Note: the PDK is modified. The flow below ran on ASAP7 with modified .lib files, in which the cells' delays, pin capacitances and power were randomly rescaled. The results are therefore not those of the original ASAP7. The other PDK files (.lef, .gds, wire RC) are unchanged.

==> config.mk <==
export PLATFORM = asap7
export DESIGN_NAME = io_mmio_responder
export DESIGN_NICKNAME = d
export VERILOG_FILES = /design/src/rtl/io_mmio_pkg.sv /design/src/rtl/io_out_fifo.sv /design/src/rtl/io_mmio_responder.sv
export SDC_FILE = /design/constraint.sdc
export NUM_CORES = 1
export LEC_CHECK = 0
export ABC_AREA = 1
export BC_NLDM_LIB_FILES = /design/modified/asap7sc7p5t_AO_RVT_FF_nldm_211120.lib /design/modified/asap7sc7p5t_INVBUF_RVT_FF_nldm_220122.lib /design/modified/asap7sc7p5t_OA_RVT_FF_nldm_211120.lib /design/modified/asap7sc7p5t_SIMPLE_RVT_FF_nldm_211120.lib /design/modified/asap7sc7p5t_SEQ_RVT_FF_nldm_220123.lib
export BUFFER_PORTS_ARGS = -buffer_cell BUFx4_ASAP7_75t_R
export CAP_MARGIN = 20
export CORE_MARGIN = 1
export CORE_UTILIZATION = 30
export CORNER = BC
export CTS_CLUSTER_SIZE = 12
export DETAILED_ROUTE_END_ITERATION = 16
export PLACE_DENSITY_LB_ADDON = 0.05
export SYNTH_ARGS = -nofsm -noshare
export SYNTH_HDL_FRONTEND = slang
export SYNTH_SLANG_ARGS = --single-unit
==> constraint.sdc <==
# times in ps, capacitances in fF
create_clock -name clk -period 240 [get_ports clk]
set_input_delay 24 -clock clk [delete_from_list [all_inputs] [get_ports clk]]
set_output_delay 24 -clock clk [all_outputs]
set_load 10 [all_outputs]
==> src/rtl/io_mmio_pkg.sv <==
// Shared register map and OUT_STATUS bit layout for the IO bus responder.
// Imported by io_mmio_responder and io_out_fifo.
package io_mmio_pkg;

    localparam logic [7:0] IO_LED        = 8'h00;
    localparam logic [7:0] IO_IN_STATUS  = 8'h04;
    localparam logic [7:0] IO_IN_DATA    = 8'h08;
    localparam logic [7:0] IO_OUT_STATUS = 8'h0C;
    localparam logic [7:0] IO_OUT_DATA   = 8'h10;
    localparam logic [7:0] IO_CYCLE      = 8'h14;

    localparam int OS_FULL    = 0;
    localparam int OS_EMPTY   = 1;
    localparam int OS_OVF     = 2;
    localparam int OS_CNT_LSB = 4;

endpackage

==> src/rtl/io_out_fifo.sv <==
// Synchronous FIFO feeding the display output channel.
// Push while full is accepted only if a pop happens in the same cycle.
module io_out_fifo #(
    parameter int WIDTH = 32,
    parameter int DEPTH = 4
) (
    input  logic                     clk,
    input  logic                     rst,
    input  logic                     push,
    input  logic                     pop,
    input  logic [WIDTH-1:0]         wdata,
    output logic [WIDTH-1:0]         head,
    output logic                     full,
    output logic                     empty,
    output logic [$clog2(DEPTH):0]   count
);

    localparam int AW = $clog2(DEPTH);
    localparam int CW = AW + 1;

    logic [WIDTH-1:0] mem [DEPTH];
    logic [AW-1:0]    wr_ptr;
    logic [AW-1:0]    rd_ptr;
    logic             do_push;
    logic             do_pop;

    assign full    = (count == CW'(DEPTH));
    assign empty   = (count == '0);
    assign do_pop  = pop && !empty;
    assign do_push = push && (!full || do_pop);
    assign head    = empty ? '0 : mem[rd_ptr];

    // Pointers wrap naturally because DEPTH is a power of two.
    always_ff @(posedge clk or posedge rst) begin
        if (rst) begin
            wr_ptr <= '0;
            rd_ptr <= '0;
            count  <= '0;
        end else begin
            if (do_push) wr_ptr <= wr_ptr + AW'(1);
            if (do_pop)  rd_ptr <= rd_ptr + AW'(1);
            case ({do_push, do_pop})
                2'b10:   count <= count + CW'(1);
                2'b01:   count <= count - CW'(1);
                default: ;
            endcase
        end
    end

    // NOTE: storage is not reset; the head mux hides stale words while empty.
    always_ff @(posedge clk) begin
        if (do_push) mem[wr_ptr] <= wdata;
    end

endmodule

==> src/rtl/io_mmio_responder.sv <==
// Memory-mapped IO responder: LED, switch-capture input, output FIFO, cycle counter.
// Define IO_CYCLE_CNT_EN to build the CYCLE register; otherwise 0x14 reads 0.
module io_mmio_responder
    import io_mmio_pkg::*;
#(
    parameter int OUT_DEPTH = 4
) (
    input  logic        clk,
    input  logic        rst,
    input  logic [15:0] io_addr,
    input  logic [31:0] io_dout,
    input  logic        io_we,
    input  logic        io_rd,
    output logic [31:0] io_din,
    input  logic [15:0] sw,
    input  logic        btn,
    output logic [15:0] led,
    output logic        in_vld,
    output logic [31:0] out_data,
    output logic        out_vld,
    input  logic        out_ack
);

    localparam int CW = $clog2(OUT_DEPTH) + 1;

    logic          hit;
    logic [7:0]    off;
    logic          wr_en;
    logic          rd_en;
    logic          in_rd;
    logic [15:0]   in_data;
    logic [2:0]    btn_sync;
    logic          btn_rise;
    logic          ovf;
    logic          push;
    logic          pop;
    logic          full;
    logic          empty;
    logic [CW-1:0] count;
    logic [31:0]   out_status;
    logic [31:0]   cycle;

    assign hit   = (io_addr[15:8] == 8'h00);
    assign off   = io_addr[7:0];
    assign wr_en = io_we && hit;
    assign rd_en = io_rd && hit;
    assign in_rd = rd_en && (off == IO_IN_DATA);
    assign push  = wr_en && (off == IO_OUT_DATA);
    assign pop   = out_ack && out_vld;

    io_out_fifo #(
        .WIDTH (32),
        .DEPTH (OUT_DEPTH)
    ) u_fifo (
        .clk   (clk),
        .rst   (rst),
        .push  (push),
        .pop   (pop),
        .wdata (io_dout),
        .head  (out_data),
        .full  (full),
        .empty (empty),
        .count (count)
    );

    assign out_vld = !empty;

    // NOTE: state updates use non-blocking assignments so every register sees pre-edge values.
    always_ff @(posedge clk or posedge rst) begin
        if (rst) begin
            led <= '0;
            ovf <= 1'b0;
        end else begin
            if (wr_en && (off == IO_LED)) led <= io_dout[15:0];
            if (wr_en && (off == IO_OUT_STATUS) && io_dout[OS_OVF]) ovf <= 1'b0;
            else if (push && full && !pop) ovf <= 1'b1;
        end
    end

    // btn_sync[1] is the synchronized level, btn_sync[2] its previous value.
    assign btn_rise = btn_sync[1] && !btn_sync[2];

    always_ff @(posedge clk or posedge rst) begin
        if (rst) begin
            btn_sync <= '0;
            in_data  <= '0;
            in_vld   <= 1'b0;
        end else begin
            btn_sync <= {btn_sync[1:0], btn};
            if (btn_rise && (!in_vld || in_rd)) begin
                in_data <= sw;
                in_vld  <= 1'b1;
            end else if (in_rd) begin
                in_vld <= 1'b0;
            end
        end
    end

`ifdef IO_CYCLE_CNT_EN
    always_ff @(posedge clk or posedge rst) begin
        if (rst) cycle <= '0;
        else     cycle <= cycle + 32'd1;
    end
`else
    assign cycle = '0;
`endif

    // NOTE: every combinational output gets a default first so no latch is inferred.
    always_comb begin
        out_status                     = '0;
        out_status[OS_FULL]            = full;
        out_status[OS_EMPTY]           = empty;
        out_status[OS_OVF]             = ovf;
        out_status[OS_CNT_LSB +: CW]   = count;
    end

    always_comb begin
        io_din = '0;
        if (rd_en) begin
            case (off)
                IO_LED:        io_din = {16'h0000, led};
                IO_IN_STATUS:  io_din = {31'h0, in_vld};
                IO_IN_DATA:    io_din = {16'h0000, in_data};
                IO_OUT_STATUS: io_din = out_status;
                IO_CYCLE:      io_din = cycle;
                default:       io_din = '0;
            endcase
        end
    end

endmodule

==> asap7_excerpts/config.mk <==
# Excerpt of asap7/config.mk
# The design's config.mk overrides what is set with ?=.
export DONT_USE_CELLS          = *x1p*_ASAP7* *xp*_ASAP7*
export DONT_USE_CELLS          += SDF* ICG*
export PLACE_DENSITY ?= 0.60
export MIN_ROUTING_LAYER       ?= M2
export MIN_CLK_ROUTING_LAYER   ?= M4
export MAX_ROUTING_LAYER       ?= M7
==> asap7_excerpts/tech.lef <==
# Excerpt of asap7/lef/asap7_tech_1x_201209.lef
LAYER M2
  TYPE ROUTING ;
  DIRECTION HORIZONTAL ;
  WIDTH 0.018 ;
  PITCH 0.045 0.036 ;
END M2
LAYER M3
  TYPE ROUTING ;
  DIRECTION VERTICAL ;
  PITCH 0.036 ;
  WIDTH 0.018 ;
END M3
LAYER M4
  TYPE ROUTING ;
  DIRECTION HORIZONTAL ;
  PITCH 0.048 ;
  WIDTH 0.024 ;
END M4
LAYER M5
  TYPE ROUTING ;
  DIRECTION VERTICAL ;
  PITCH 0.048 ;
  WIDTH 0.024 ;
END M5
LAYER M6
  TYPE ROUTING ;
  DIRECTION HORIZONTAL ;
  PITCH 0.064 ;
  WIDTH 0.032 ;
END M6
LAYER M7
  TYPE ROUTING ;
  DIRECTION VERTICAL ;
  PITCH 0.064 ;
  WIDTH 0.032 ;
  TYPE ROUTING ;
  DIRECTION VERTICAL ;
END M7
# Excerpt of asap7/lef/asap7sc7p5t_28_R_1x_220121a.lef
SITE asap7sc7p5t
  CLASS CORE ;
  SIZE 0.054 BY 0.270 ;
END asap7sc7p5t
==> asap7_excerpts/setRC.tcl <==
# Excerpt of asap7/setRC.tcl
# Resistance in kohm and capacitance in fF, per um of wire. Final timing uses extracted values instead.
set_layer_rc -layer M2 -resistance 4.62311E-02 -capacitance 1.84542E-01
set_layer_rc -layer M3 -resistance 3.63251E-02 -capacitance 1.53955E-01
set_layer_rc -layer M4 -resistance 2.03083E-02 -capacitance 1.89434E-01
set_layer_rc -layer M5 -resistance 1.93005E-02 -capacitance 1.71593E-01
set_layer_rc -layer M6 -resistance 1.18619E-02 -capacitance 1.76146E-01
set_layer_rc -layer M7 -resistance 1.25311E-02 -capacitance 1.47030E-01
set_wire_rc -signal -resistance 3.23151E-02 -capacitance 1.73323E-01
set_wire_rc -clock -resistance 5.13971E-02 -capacitance 1.44549E-01
==> asap7_excerpts/modified/cells.lib <==
/* Modified .lib (not the original ASAP7 values) */
/* An excerpt, not the whole library; the values are the modified ones that the flow read. Cells:
   for some kinds of gate, the type with the most total area after synthesis (run 1). Some cells of
   the worst setup path after synthesis (run 1) are included. Delay tables are given for some arcs
   of that path, cut to the rows and columns near its slews and loads. Where several tables fit an
   arc's edges, the slowest sets its delay; tables that set no delay on this path are left out. The
   other tables are samples, cut to their first index points. Units and nominal conditions, the same
   in each file, are given once. Everything else is left out. */
/* /design/modified/asap7sc7p5t_AO_RVT_FF_nldm_211120.lib (modified) */
library (asap7sc7p5t_AO_RVT_FF_nldm_211120) {
  delay_model : table_lookup;
  capacitive_load_unit (1,ff);
  leakage_power_unit : "1pW";
  time_unit : "1ps";
  voltage_unit : "1V";
  nom_voltage : 0.77;
  lu_table_template (delay_template_7x7_x1) {
    variable_1 : input_net_transition;
    variable_2 : total_output_net_capacitance;
  }
  power_lut_template (power_template_7x7_x1) {
    variable_1 : input_transition_time;
    variable_2 : total_output_net_capacitance;
  }
  cell (AO21x1_ASAP7_75t_R) {
    area : 0.08748;
    leakage_power () {
      value : 78.7345;
    }
    pin (Y) {
      direction : output;
      function : "(A1 * A2) + (B)";
      internal_power () {
        related_pin : "B";
        when : "(!A1 * !A2)";
        rise_power (power_template_7x7_x1) {
          index_1 ("5, 10, 20");
          index_2 ("0.72, 1.44, 2.88");
          values ( \
            "0.184353, 0.193026, 0.200547", \
            "0.175501, 0.182638, 0.190423", \
            "0.170318, 0.176787, 0.185009" \
          );
        }
      }
    }
    pin (A1) {
      direction : input;
      capacitance : 0.874211;
      rise_capacitance : 0.874211;
      fall_capacitance : 0.862352;
    }
    pin (A2) {
      direction : input;
      capacitance : 0.894184;
      rise_capacitance : 0.894184;
      fall_capacitance : 0.893941;
    }
    pin (B) {
      direction : input;
      capacitance : 0.894593;
      rise_capacitance : 0.883813;
      fall_capacitance : 0.894593;
    }
  }
  cell (AOI21x1_ASAP7_75t_R) {
    area : 0.11664;
    pin (Y) {
      direction : output;
      function : "(!A1 * !B) + (!A2 * !B)";
      timing () {
        related_pin : "B";
        timing_sense : negative_unate;
        timing_type : combinational;
        when : "(A1 * !A2)";
        cell_rise (delay_template_7x7_x1) {
          index_1 ("40, 80");
          index_2 ("2.88, 5.76, 11.52, 23.04");
          values ( \
            "30.4871, 41.8029, 61.1639, 99.6098", \
            "39.4856, 54.4583, 77.934, 116.353" \
          );
        }
      }
    }
    pin (A1) {
      direction : input;
      capacitance : 1.7481;
      rise_capacitance : 1.72482;
      fall_capacitance : 1.7481;
    }
    pin (A2) {
      direction : input;
      capacitance : 1.53658;
      rise_capacitance : 1.53526;
      fall_capacitance : 1.53658;
    }
    pin (B) {
      direction : input;
      capacitance : 1.75068;
      rise_capacitance : 1.75068;
      fall_capacitance : 1.74717;
    }
  }
}
/* /design/modified/asap7sc7p5t_INVBUF_RVT_FF_nldm_220122.lib (modified) */
library (asap7sc7p5t_INVBUF_RVT_FF_nldm_211120) {
  lu_table_template (delay_template_7x7_x1) {
    variable_1 : input_net_transition;
    variable_2 : total_output_net_capacitance;
  }
  cell (BUFx2_ASAP7_75t_R) {
    area : 0.0729;
    leakage_power () {
      value : 91.3275;
    }
    pin (Y) {
      direction : output;
      function : "A";
      timing () {
        related_pin : "A";
        timing_sense : positive_unate;
        timing_type : combinational;
        cell_fall (delay_template_7x7_x1) {
          index_1 ("40, 80");
          index_2 ("11.52, 23.04");
          values ( \
            "41.5952, 57.1011", \
            "49.7671, 65.2318" \
          );
        }
      }
    }
    pin (A) {
      direction : input;
      capacitance : 0.761695;
      rise_capacitance : 0.761695;
      fall_capacitance : 0.761252;
    }
  }
  cell (INVx1_ASAP7_75t_R) {
    area : 0.04374;
    leakage_power () {
      value : 16.9604;
    }
    pin (Y) {
      direction : output;
      function : "!A";
      timing () {
        related_pin : "A";
        timing_sense : negative_unate;
        timing_type : combinational;
        cell_fall (delay_template_7x7_x1) {
          index_1 ("10, 20, 40, 80, 160");
          index_2 ("2.88, 5.76, 11.52, 23.04");
          values ( \
            "10.8012, 17.0759, 29.6929, 54.9256", \
            "13.641, 20.1867, 32.7136, 57.984", \
            "17.7596, 25.8874, 38.8616, 64.0982", \
            "22.8199, 33.8456, 50.3832, 76.1109", \
            "29.1298, 43.5515, 65.9665, 99.4184" \
          );
        }
      }
    }
    pin (A) {
      direction : input;
      capacitance : 0.69739;
      rise_capacitance : 0.697352;
      fall_capacitance : 0.69739;
    }
  }
}
/* /design/modified/asap7sc7p5t_OA_RVT_FF_nldm_211120.lib (modified) */
library (asap7sc7p5t_OA_RVT_FF_nldm_211120) {
  lu_table_template (delay_template_7x7_x1) {
    variable_1 : input_net_transition;
    variable_2 : total_output_net_capacitance;
  }
  cell (OAI21x1_ASAP7_75t_R) {
    area : 0.11664;
    leakage_power () {
      value : 55.8605;
    }
    pin (Y) {
      direction : output;
      function : "(!A1 * !A2) + (!B)";
      timing () {
        related_pin : "A1";
        timing_sense : negative_unate;
        timing_type : combinational;
        cell_rise (delay_template_7x7_x1) {
          index_1 ("5, 10, 20");
          index_2 ("0.72, 1.44");
          values ( \
            "11.3599, 14.2147", \
            "13.603, 16.4129", \
            "17.3464, 20.822" \
          );
        }
      }
    }
    pin (A1) {
      direction : input;
      capacitance : 1.58619;
      rise_capacitance : 1.58619;
      fall_capacitance : 1.5679;
    }
    pin (A2) {
      direction : input;
      capacitance : 1.38102;
      rise_capacitance : 1.37934;
      fall_capacitance : 1.38102;
    }
    pin (B) {
      direction : input;
      capacitance : 1.76498;
      rise_capacitance : 1.76419;
      fall_capacitance : 1.76498;
    }
  }
}
/* /design/modified/asap7sc7p5t_SIMPLE_RVT_FF_nldm_211120.lib (modified) */
library (asap7sc7p5t_SIMPLE_RVT_FF_nldm_250407) {
  lu_table_template (delay_template_7x7) {
    variable_1 : input_net_transition;
    variable_2 : total_output_net_capacitance;
  }
  power_lut_template (power_template_7x7) {
    variable_1 : input_transition_time;
    variable_2 : total_output_net_capacitance;
  }
  cell (AND3x1_ASAP7_75t_R) {
    area : 0.08748;
    cell_leakage_power : 38.0446;
    leakage_power () {
      value : 38.0446;
    }
    pin (Y) {
      direction : output;
      function : "(A * B * C)";
      timing () {
        related_pin : "A";
        timing_sense : positive_unate;
        timing_type : combinational;
        cell_rise (delay_template_7x7) {
          index_1 ("5, 10, 20");
          index_2 ("0.72, 1.44, 2.88");
          values ( \
            "19.562, 22.7413, 28.1702", \
            "21.1215, 24.2831, 29.7036", \
            "24.2129, 27.3911, 32.8286" \
          );
        }
      }
    }
    pin (A) {
      direction : input;
      capacitance : 0.666388;
      rise_capacitance : 0.66547;
      fall_capacitance : 0.666388;
    }
    pin (B) {
      direction : input;
      capacitance : 0.624696;
      rise_capacitance : 0.624696;
      fall_capacitance : 0.613302;
    }
    pin (C) {
      direction : input;
      capacitance : 0.658325;
      rise_capacitance : 0.658325;
      fall_capacitance : 0.646148;
    }
  }
  cell (NAND2x1_ASAP7_75t_R) {
    area : 0.08748;
    cell_leakage_power : 52.5764;
    leakage_power () {
      value : 52.5764;
    }
    pin (Y) {
      direction : output;
      function : "(!A) + (!B)";
      timing () {
        related_pin : "B";
        timing_sense : negative_unate;
        timing_type : combinational;
        cell_rise (delay_template_7x7) {
          index_1 ("20, 40, 80");
          index_2 ("1.44, 2.88, 5.76, 11.52, 23.04");
          values ( \
            "15.0228, 20.1998, 29.2715, 47.1504, 82.6088", \
            "19.8783, 26.6747, 37.3072, 55.2859, 90.8057", \
            "26.991, 35.9005, 49.9749, 71.4505, 107.331" \
          );
        }
      }
      internal_power () {
        related_pin : "B";
        rise_power (power_template_7x7) {
          index_1 ("5, 10");
          index_2 ("0.72, 1.44, 2.88");
          values ( \
            "0.383308, 0.41908, 0.45181", \
            "0.3496, 0.380635, 0.416734" \
          );
        }
      }
    }
    pin (A) {
      direction : input;
      capacitance : 1.12214;
      rise_capacitance : 1.12214;
      fall_capacitance : 1.08712;
    }
    pin (B) {
      direction : input;
      capacitance : 1.12377;
      rise_capacitance : 1.1221;
      fall_capacitance : 1.12377;
    }
  }
  cell (NOR2x2_ASAP7_75t_R) {
    area : 0.1458;
    cell_leakage_power : 86.2434;
    leakage_power () {
      value : 86.2434;
    }
    pin (Y) {
      direction : output;
      function : "(!A * !B)";
      timing () {
        related_pin : "A";
        timing_sense : negative_unate;
        timing_type : combinational;
        cell_rise (delay_template_7x7) {
          index_1 ("5, 10");
          index_2 ("1.44, 2.88");
          values ( \
            "10.6543, 13.6623", \
            "12.5291, 15.6418" \
          );
        }
      }
    }
    pin (A) {
      direction : input;
      capacitance : 2.12939;
      rise_capacitance : 2.05917;
      fall_capacitance : 2.12939;
    }
    pin (B) {
      direction : input;
      capacitance : 2.24885;
      rise_capacitance : 2.24885;
      fall_capacitance : 2.24458;
    }
  }
  cell (OR4x1_ASAP7_75t_R) {
    area : 0.10206;
    cell_leakage_power : 57.3637;
    leakage_power () {
      value : 57.3637;
    }
    pin (Y) {
      direction : output;
      function : "(A) + (B) + (C) + (D)";
      timing () {
        related_pin : "A";
        timing_sense : positive_unate;
        timing_type : combinational;
        cell_rise (delay_template_7x7) {
          index_1 ("5, 10");
          index_2 ("0.72, 1.44, 2.88");
          values ( \
            "10.1698, 12.2696, 16.2076", \
            "11.6229, 13.7252, 17.6747" \
          );
        }
      }
    }
    pin (A) {
      direction : input;
      capacitance : 0.788316;
      rise_capacitance : 0.788316;
      fall_capacitance : 0.786456;
    }
    pin (B) {
      direction : input;
      capacitance : 0.736374;
      rise_capacitance : 0.722573;
      fall_capacitance : 0.736374;
    }
    pin (C) {
      direction : input;
      capacitance : 0.734801;
      rise_capacitance : 0.719599;
      fall_capacitance : 0.734801;
    }
    pin (D) {
      direction : input;
      capacitance : 0.756532;
      rise_capacitance : 0.740004;
      fall_capacitance : 0.756532;
    }
  }
  cell (TIEHIx1_ASAP7_75t_R) {
    area : 0.04374;
    cell_leakage_power : 0.847549;
    leakage_power () {
      value : 0.847549;
    }
    pin (H) {
      direction : output;
      function : "1";
    }
  }
  cell (XOR2x2_ASAP7_75t_R) {
    area : 0.16038;
    cell_leakage_power : 86.746;
    leakage_power () {
      value : 86.746;
    }
    pin (Y) {
      direction : output;
      function : "(A * !B) + (!A * B)";
      timing () {
        related_pin : "A";
        timing_sense : non_unate;
        timing_type : combinational;
        cell_rise (delay_template_7x7) {
          index_1 ("5, 10");
          index_2 ("1.44, 2.88");
          values ( \
            "22.7668, 25.3148", \
            "24.2129, 26.765" \
          );
        }
      }
    }
    pin (A) {
      direction : input;
      capacitance : 1.00578;
      rise_capacitance : 0.927906;
      fall_capacitance : 1.00578;
    }
    pin (B) {
      direction : input;
      capacitance : 1.09256;
      rise_capacitance : 1.09256;
      fall_capacitance : 1.08595;
    }
  }
}
/* /design/modified/asap7sc7p5t_SEQ_RVT_FF_nldm_220123.lib (modified) */
library (asap7sc7p5t_SEQ_RVT_FF_nldm_220123) {
  lu_table_template (delay_template_7x7) {
    variable_1 : input_net_transition;
    variable_2 : total_output_net_capacitance;
  }
  power_lut_template (passive_power_template_7x1) {
    variable_1 : input_transition_time;
  }
  cell (DFFASRHQNx1_ASAP7_75t_R) {
    area : 0.37908;
    pin (QN) {
      direction : output;
      function : "IQN";
      timing () {
        related_pin : "CLK";
        timing_sense : non_unate;
        timing_type : rising_edge;
        cell_fall (delay_template_7x7) {
          index_1 ("5, 10");
          index_2 ("2.88, 5.76");
          values ( \
            "45.3539, 54.6982", \
            "46.8457, 56.1872" \
          );
        }
      }
    }
    pin (CLK) {
      direction : input;
      capacitance : 0.644035;
      rise_capacitance : 0.644035;
      fall_capacitance : 0.643786;
    }
    pin (D) {
      direction : input;
      capacitance : 0.797989;
      rise_capacitance : 0.797989;
      fall_capacitance : 0.794254;
    }
    pin (RESETN) {
      direction : input;
      capacitance : 1.02772;
      rise_capacitance : 1.02772;
      fall_capacitance : 1.02439;
    }
    pin (SETN) {
      direction : input;
      capacitance : 1.49051;
      rise_capacitance : 1.4875;
      fall_capacitance : 1.49051;
    }
    ff (IQN,IQNN) {
      clear : "!SETN";
      clocked_on : "CLK";
      next_state : "!D";
      preset : "!RESETN";
    }
  }
  cell (DFFHQNx1_ASAP7_75t_R) {
    area : 0.2916;
    leakage_power () {
      value : 73.842;
    }
    pin (QN) {
      direction : output;
      function : "IQN";
    }
    pin (CLK) {
      direction : input;
      capacitance : 0.668173;
      rise_capacitance : 0.662335;
      fall_capacitance : 0.668173;
      internal_power () {
        when : "(!D * !QN)";
        fall_power (passive_power_template_7x1) {
          index_1 ("5, 10");
          values ( \
            "0.927021, 0.919538" \
          );
        }
      }
    }
    pin (D) {
      direction : input;
      capacitance : 0.795328;
      rise_capacitance : 0.795328;
      fall_capacitance : 0.792648;
    }
    ff (IQN,IQNN) {
      clocked_on : "CLK";
      next_state : "!D";
    }
  }
}
Results with the modified .lib:
* Cells and area after synthesis (run 1), for the excerpt's cell types
** Cells by type
- DFFHQNx1 :: count 128, area of all instances 37.325 µm²
- NAND2x1 :: count 249, area of all instances 21.783 µm²
- DFFASRHQNx1 :: count 44, area of all instances 16.680 µm²
- AO21x1 :: count 149, area of all instances 13.035 µm²
- OAI21x1 :: count 99, area of all instances 11.547 µm²
- INVx1 :: count 232, area of all instances 10.148 µm²
- BUFx2 :: count 61, area of all instances 4.447 µm²
- AOI21x1 :: count 33, area of all instances 3.849 µm²
- AND3x1 :: count 20, area of all instances 1.750 µm²
- XOR2x2 :: count 6, area of all instances 0.962 µm²
- NOR2x2 :: count 6, area of all instances 0.875 µm²
- OR4x1 :: count 7, area of all instances 0.714 µm²
- TIEHIx1 :: count 1, area of all instances 0.044 µm²
- types not in the excerpt (20) :: count 97, area of all instances 12.014 µm²
- all cells :: count 1132, area of all instances 135.171 µm²

* Cell delays on the worst setup path before layout (run 1)
Ideal clock, no wire load.
** Launch
- Path type :: register to output
- Launch clock arrival :: 0.0 ps
** Arcs
- DFFASRHQNx1 :: timing arc CLK -> QN, transitions rise -> fall, input slew 0.0 ps, fanout 4, load 3.66 fF, arc delay 46.4 ps, arrival at the output 46.4 ps
- NAND2x1 :: timing arc B -> Y, transitions fall -> rise, input slew 29.6 ps, fanout 3, load 1.92 fF, arc delay 19.3 ps, arrival at the output 65.7 ps
- INVx1 :: timing arc A -> Y, transitions rise -> fall, input slew 24.0 ps, fanout 4, load 4.28 fF, arc delay 17.8 ps, arrival at the output 83.5 ps
- NAND2x1 :: timing arc B -> Y, transitions fall -> rise, input slew 24.1 ps, fanout 3, load 11.82 fF, arc delay 49.7 ps, arrival at the output 133.3 ps
- INVx1 :: timing arc A -> Y, transitions rise -> fall, input slew 90.0 ps, fanout 6, load 6.87 fF, arc delay 38.4 ps, arrival at the output 171.6 ps
- BUFx2 :: timing arc A -> Y, transitions fall -> fall, input slew 49.2 ps, fanout 10, load 17.47 fF, arc delay 51.5 ps, arrival at the output 223.1 ps
- AOI21x1 :: timing arc B -> Y, transitions fall -> rise, input slew 53.3 ps, fanout 1, load 10.00 fF, arc delay 61.3 ps, arrival at the output 284.4 ps
** At the end point
- Arrival time :: 284.4 ps
- Data required time :: 216.0 ps
- Slack :: -68.4 ps

Results with the modified .lib:
==> results of run 1 <==
power by group:
| group | switching [uW] | total (uW) | internal [uW] |
|---|---|---|---|
| Combinational | 1430 | 2930 | 1500 |
| Sequential | 20.8 | 1290 | 1270 |
| Clock | 544 | 1410 | 864 |
| Total | 1990 | 5630 | 3640 |
worst max-delay path, delay by kind of cell, from the launching register on:
kind	cells	cell delay (ps)
buf+inv	4	82
flops	1	51
compound gates	2	52
synth_stat cells (2+ instances only):
master / instances
AOI21x1: 33
NOR2x2: 6
XOR2x2: 6
NAND3x1: 18
BUFx2: 61
OR5x1: 3
BUFx3: 16
AO21x1: 149
DFFHQNx1: 128
NAND2x2: 24
DFFASRHQNx1: 44
INVx1: 232
NAND2x1: 249
OR4x1: 7
OR2x2: 4
OR3x1: 2
OAI21x1: 99
AND3x1: 20
NOR2x1: 7
INVx2: 2
AO22x1: 10
registers in the layout, indices dropped and copies added (netlist names):
register	cells
in_data	16
in_vld	1
led	16
ovf	1
btn_sync	3
u_fifo.rd_ptr	2
u_fifo.count	3
u_fifo.mem	128
u_fifo.wr_ptr	2
cells by family (layout without fill, tap and decap cells):
group | Yosys count | count (layout) | synth area share, %
other | 2 | 60 | 0.0647
AOI/OAI and AO/OA | 293 | 293 | 22.2
DFF | 172 | 172 | 40.0
and+or+nand+nor | 343 | 343 | 24.6
xor gates and xnor gates | 7 | 7 | 0.831
buffers and inverters | 315 | 732 | 12.3
repair_timing:
| item | in CTS | in global routing |
|---|---|---|
| hold buffers | 160 | 3 |
| hold endpoints to repair | 209 | 3 |
| cloned | 7 | 24 |
| endpoints found under the setup margin | 54 | 175 |
| pin swaps | 43 | 74 |
| gates resized for setup | 128 | 228 |
| setup buffers | 13 | 44 |
layer usage:
metal	up-vias	wire length, um	global-route usage [%]
M7	-	0	0
M3	319	1840	15.6
M1	4327	-	-
M5	0	110	2.30
M2	5707	1570	17.7
M6	0	0	0
M4	114	180	2.65
cell type report:
cell class | count | area (um2)
clock buffer | 20 | 4.04
clock inverter | 12 | 0.991
sequential | 172 | 54.0
tap | 156 | 4.55
multi-input combinational | 643 | 70.7
timing repair buffer | 464 | 51.3
fill | 2401 | 247
inverter | 236 | 10.9
tie | 60 | 2.62
worst min path at each step:
stage                   endpoint        start  cells past startpoint
2_1_floorplan        btn_sync[0]          btn                      0
5_1_grt        u_fifo.mem[3][19]  io_dout[19]                      6
3_3_place_gp         btn_sync[1]  btn_sync[0]                      1
4_1_cts        u_fifo.mem[3][24]  io_dout[24]                      6
6_report             in_data[15]          rst                      5
3_5_place_dp         btn_sync[1]  btn_sync[0]                      1
stage by stage:
| stage | hold WS (ps) | util (%) | area, um2 | setup WS (ps) |
|---|---|---|---|---|
| finish | 6.25 | 44.7 | 199 | -73.7 |
| global route | 0.147 | 44.7 | 199 | -89.5 |
| CTS | 0.109 | 40.6 | 181 | -77.5 |
| detailed placement | 31.4 | 35.8 | 160 | -16.4 |
| global placement | 31.5 | 35.8 | 160 | -15.6 |
| floorplan | 14.3 | - | 138 | -2.92 |
==> metrics.md, run 1 <==
| Metric | Value |
|---|---|
| Status | finished with violations |
| Failing checks | negative setup slack |
| Crit path launch type | flip-flop |
| Most frequent cells in the layout | INVx1, BUFx2, NAND2x1 |
| Crit path max fanout | 22 |
| Fin cells | 1763 |
| Wirelength per Cell | 2.10 um |
| CTS HTree Levels | 4 |
| Vias | 10.5k |
| RSZ-0062 raised after global routing | true |
| GP Congestion | 0.535 |
| Post-synth cell types | 33 |
| Yosys warning total | 1 |
| Max-cap viol count | 0 |
| Relative slew margins | 43.1% |
| CP Cell Sequence | BUFx6f -> INVx5 -> BUFx12f -> AO21x1 -> AOI21x1 -> BUFx4f |
| Area of the die | 539 um2 |
| Num CTS Buffers | 17 |
| R2R depth | 9 |
| Post-synth ARST share | 25.6% |
| Fmax | 3190 MHz |
| Power Density | 28300 nW/um2 |
| Drt first-iter violations | 124 |
| Drt pass-1 iters | 3 |
| Crit path DAT | 290 ps |
| First-pass GRT wire length | 5160 um |
| Final setup TNS | -3946 ps |
| Synth top area share | 27.6% |
| Yosys reg bits | 172 |
| # IOs | 152 |
| Slew Viols, Final | 0 |
| Final nets | 1664 |
| Largest net degree at the start of global routing | 45 |
| CP endpoint kind | primary output |
| Area Overhead vs Synth | 47.3% |
| Clk buf depth | 2 |
| Synthesized area | 135 um2 |
| FP Rows | 78 |
| Total wire length | 3700 um |
| Worst setup margin | -73.7 ps |
| Worst-margin pin slew | 182 ps |
| Minimum clock period after layout | 314 ps |
| Worst Setup SP | u_fifo.rd_ptr[1] |
| Routed Antenna Nets | 0 |
| Critical path class | reg2out |
| Commonest non-fill, non-tap cell in the layout | INVx1 |
| Synth area leader | DFFHQNx1 |
| Post-Syn Area per Cell | 0.119 um2 |
| Top post-synthesis cells by area | DFFHQNx1, NAND2x1, DFFASRHQNx1 |
| Design Power | 5630 uW |
| Total gr overflow | 0 |
| Peak supply drop | 14.0 mV |
| Fin crit share | 131% |
| Routed vias/inst | 5.94 |
| Top FF cell, synth | DFFHQNx1 |
| CTS root buf | BUFx4 |
| I/O Buffers | 135 |
| Post-DP HPWL | 2330 um |
| Die width | 23.2 um |
| Layout Skew | 5.47 ps |
| CP max-delay cell | DFFASRHQNx1 |
| Reg clk slew, reported paths | 17 ps |
| Drt drc | 0 |
| Share of layout cells above drive strength 1 | 42.7% |
| Total track usage | 7.81% |
| Antenna Cells | 0 |
| R2r startpoint | u_fifo.count[0] |
| Post-synthesis cell count | 1132 |
| Critical Path RT | 216 ps |
| Placed Instances | 1486 |
| CTS tree | built |
| Static Leak | 0.129 uW |
| Clock sinks | 172 |
| Setup crit end | out_data[3] |
| Post-synthesis sequential area ratio | 40.0% |
| Final Hold Fails | 0 |
| Chip Height | 23.2 um |
| Hold crit path type | in2async |
| Final Setup Violations | 166 |
| Vias in the first global route | 9714 |
| Core Region | 446 um2 |
| R2R setup slack | -25 ps |
| Clock latency on the worst-skew pair | 86 ps |
| CP max stage delay | 51 ps |
| Initial core utilization | 30.3% |
| R2R Path End | u_fifo.mem[1][5] |
Power figures use the tool's default switching activity.
==> run 2, diff against run 1 <==
--- a/config.mk
+++ b/config.mk
@@ -10,7 +10,7 @@
 export BUFFER_PORTS_ARGS = -buffer_cell BUFx4_ASAP7_75t_R
 export CAP_MARGIN = 20
 export CORE_MARGIN = 1
-export CORE_UTILIZATION = 30
+export CORE_UTILIZATION = 45
 export CORNER = BC
 export CTS_CLUSTER_SIZE = 12
 export DETAILED_ROUTE_END_ITERATION = 16
Results with the modified .lib:
==> metrics.md, run 2 (synthesized netlist as in run 1, its figures left out) <==
| Metric | Value |
|---|---|
| Final Hold Fails | 1 (+1) |
| Relative slew margins | 49.6% (+6.5 points) |
| Post-DP HPWL | 2080 um (-11%) |
| # IOs | 152 (unchanged) |
| Commonest non-fill, non-tap cell in the layout | INVx1 |
| Antenna Cells | 0 (unchanged) |
| Clock latency on the worst-skew pair | 83 ps (-3 ps) |
| Total track usage | 10.1% (+2.3 points) |
| First-pass GRT wire length | 4790 um (-7.2%) |
| R2R Path End | u_fifo.mem[2][5] |
| Die width | 19.3 um (-17%) |
| Crit path launch type | flip-flop |
| Most frequent cells in the layout | INVx1, BUFx2, AO21x1 |
| CP max stage delay | 48 ps (-3 ps) |
| CTS HTree Levels | 4 (unchanged) |
| Peak supply drop | 11.1 mV (-20%) |
| R2r startpoint | u_fifo.count[1] |
| R2R depth | 10 (+1) |
| Placed inst area | 158 um2 (-0.95%) |
| Routed Antenna Nets | 0 (unchanged) |
| Crit path DAT | 286 ps (-4 ps) |
| Worst hold slack | -0.392 ps (-6.64 ps) |
| Worst-margin pin slew | 161 ps (-20.9 ps) |
| Largest net degree at the start of global routing | 45 (unchanged) |
| Total wire length | 3400 um (-8.1%) |
| Drt drc | 0 (unchanged) |
| Clk buf depth | 2 (unchanged) |
| Fin crit share | 129% (-1.7 points) |
| Wirelength per Cell | 2.00 um (-4.5%) |
| Fin cells | 1697 (-3.7%) |
| Most used cell, CP | AO21x1 |
| Crit path max-delay family | buffers and inverters |
| CTS root buf | BUFx4 |
| Largest registers | u_fifo.mem: 128 flops, in_data: 16 flops, led: 16 flops |
| Critical path class | reg2out |
| Area Overhead vs Synth | 45.8% |
| Chip Height | 19.3 um (-17%) |
| Share of layout cells above drive strength 1 | 42.0% (-0.68 points) |
| CTS tree | built |
| CP max-delay cell | DFFASRHQNx1 |
| Worst setup margin | -69.6 ps (+4.11 ps) |
| Drt pass-1 iters | 3 (unchanged) |
| Final Setup Violations | 166 (unchanged) |
| RSZ-0062 raised after global routing | true |
| Failing checks | negative hold slack, negative setup slack |
| Clock sinks | 172 (unchanged) |
| Critical Path RT | 216 ps (about the same) |
| R2R setup slack | -23 ps (+2 ps) |
| Status | finished with violations |
| Static Leak | 0.126 uW (-2.7%) |
| FP Rows | 63 (-19%) |
| Largest Register | u_fifo.mem |
| Vias | 10.8k (+3.2%) |
| Power Density | 29000 nW/um2 (+2.5%) |
| Hold crit path type | in2async |
| Layout Skew | 5.56 ps (+0.0902 ps) |
| Crit path max fanout | 9 (-59%) |
| Max reg flops | 128 (unchanged) |
| Critical path depth | 6 (unchanged) |
| Routed vias/inst | 6.36 (+7.2%) |
| CP Cell Sequence | BUFx10 -> BUFx12f -> AO21x1 -> AO21x1 -> AOI21x1 -> BUFx6f |
| Total gr overflow | 0 (unchanged) |
| Max-cap viol count | 0 (unchanged) |
| Area of the die | 374 um2 (-31%) |
| I/O Buffers | 135 (unchanged) |
| Drt first-iter violations | 184 (+48%) |
| Initial core utilization | 46.0% (+16 points) |
| Slew Viols, Final | 0 (unchanged) |
| Vias in the first global route | 9713 (-0.010%) |
| Final instance area | 197 um2 (-1.0%) |
| CP endpoint kind | primary output |
| Placed Instances | 1450 (-2.4%) |
| Core Region | 294 um2 (-34%) |
| GP Congestion | 0.528 (-1.2%) |
| Final nets | 1628 (-2.2%) |
| Fmax | 3230 MHz (+1.3%) |
| Reg clk slew, reported paths | 18 ps (about the same) |
| Num CTS Buffers | 17 (unchanged) |
| CP bufs+invs | 3 (-1) |
| Minimum clock period after layout | 310 ps (-4.11 ps) |
-- run 2: cell count changes in the layout (fill, tap and decap cells not counted), sizes merged --
cell and change:
OR4 +1, CKINVDC +2, INV +2, BUF -41
-- run 2: metal layers --
metal	up-vias	track usage (%)	part of all wire [%]	wire length [um]
M1	4258	-	-	-
M6	0	0	0	0
M2	5858	23.2	39	1320
M4	112	3.10	7.9	268
M7	-	0	0	0
M5	0	2.13	2.8	95
M3	569	20.8	50	1720
-- run 2: area by class of cell --
type                            count  area [um2]
Clock inverter                     15        1.62
Inverter                          236        10.8
Multi-Input combinational cell    644        72.0
Fill cell                        1567        96.9
Timing Repair inverter              1      0.0583
Tap cell                          126        3.67
Tie cell                           60        2.62
Sequential cell                   172        54.0
Clock buffer                       17        3.37
Timing Repair Buffer              426        48.9
-- run 2: stage by stage --
step / total power [uW] / setup WS, ps / util, % / setup TNS (ps)
detailed placement: 3880 / -14.3 / 53.8 / -1327
finish: 5710 / -69.6 / 67.0 / -3476
floorplan: 3150 / -2.92 / - / -2.92
CTS: 5600 / -67.1 / 61.3 / -2957
global route: 5820 / -78.2 / 67.0 / -4720
global placement: 3880 / -12.6 / 53.8 / -1156
-- run 2: worst min-delay path, cell delays in order --
cell and delay (ps):
BUFx2 12, BUFx4 20, INVx1 6, BUFx3 51
-- run 2: worst max path at each step --
stage / end / slack [ps] / from
floorplan: io_din[1] / -3 / u_fifo.count[1]
global placement: u_fifo.mem[3][16] / -13 / io_addr[8]
detailed placement: io_din[13] / -14 / io_addr[14]
CTS: out_data[26] / -67 / u_fifo.rd_ptr[1]
global route: out_data[7] / -78 / u_fifo.rd_ptr[1]
finish: out_data[7] / -70 / u_fifo.rd_ptr[1]
-- run 2: where the power goes --
| part | switching [uW] | internal [uW] | total (uW) | leakage, uW |
|---|---|---|---|---|
| clock | 533 | 741 | 1270 | 0.00381 |
| combinational | 1460 | 1690 | 3140 | 0.109 |
| sequential | 19.0 | 1270 | 1290 | 0.0126 |
-- run 2: what timing repair did --
action,in CTS,in global routing
setup buffers,11,23
endpoints found under the setup margin,60,177
cloned,6,28
pin swaps,81,103
gates resized for setup,176,240
hold buffers,150,0
hold endpoints to repair,187,0
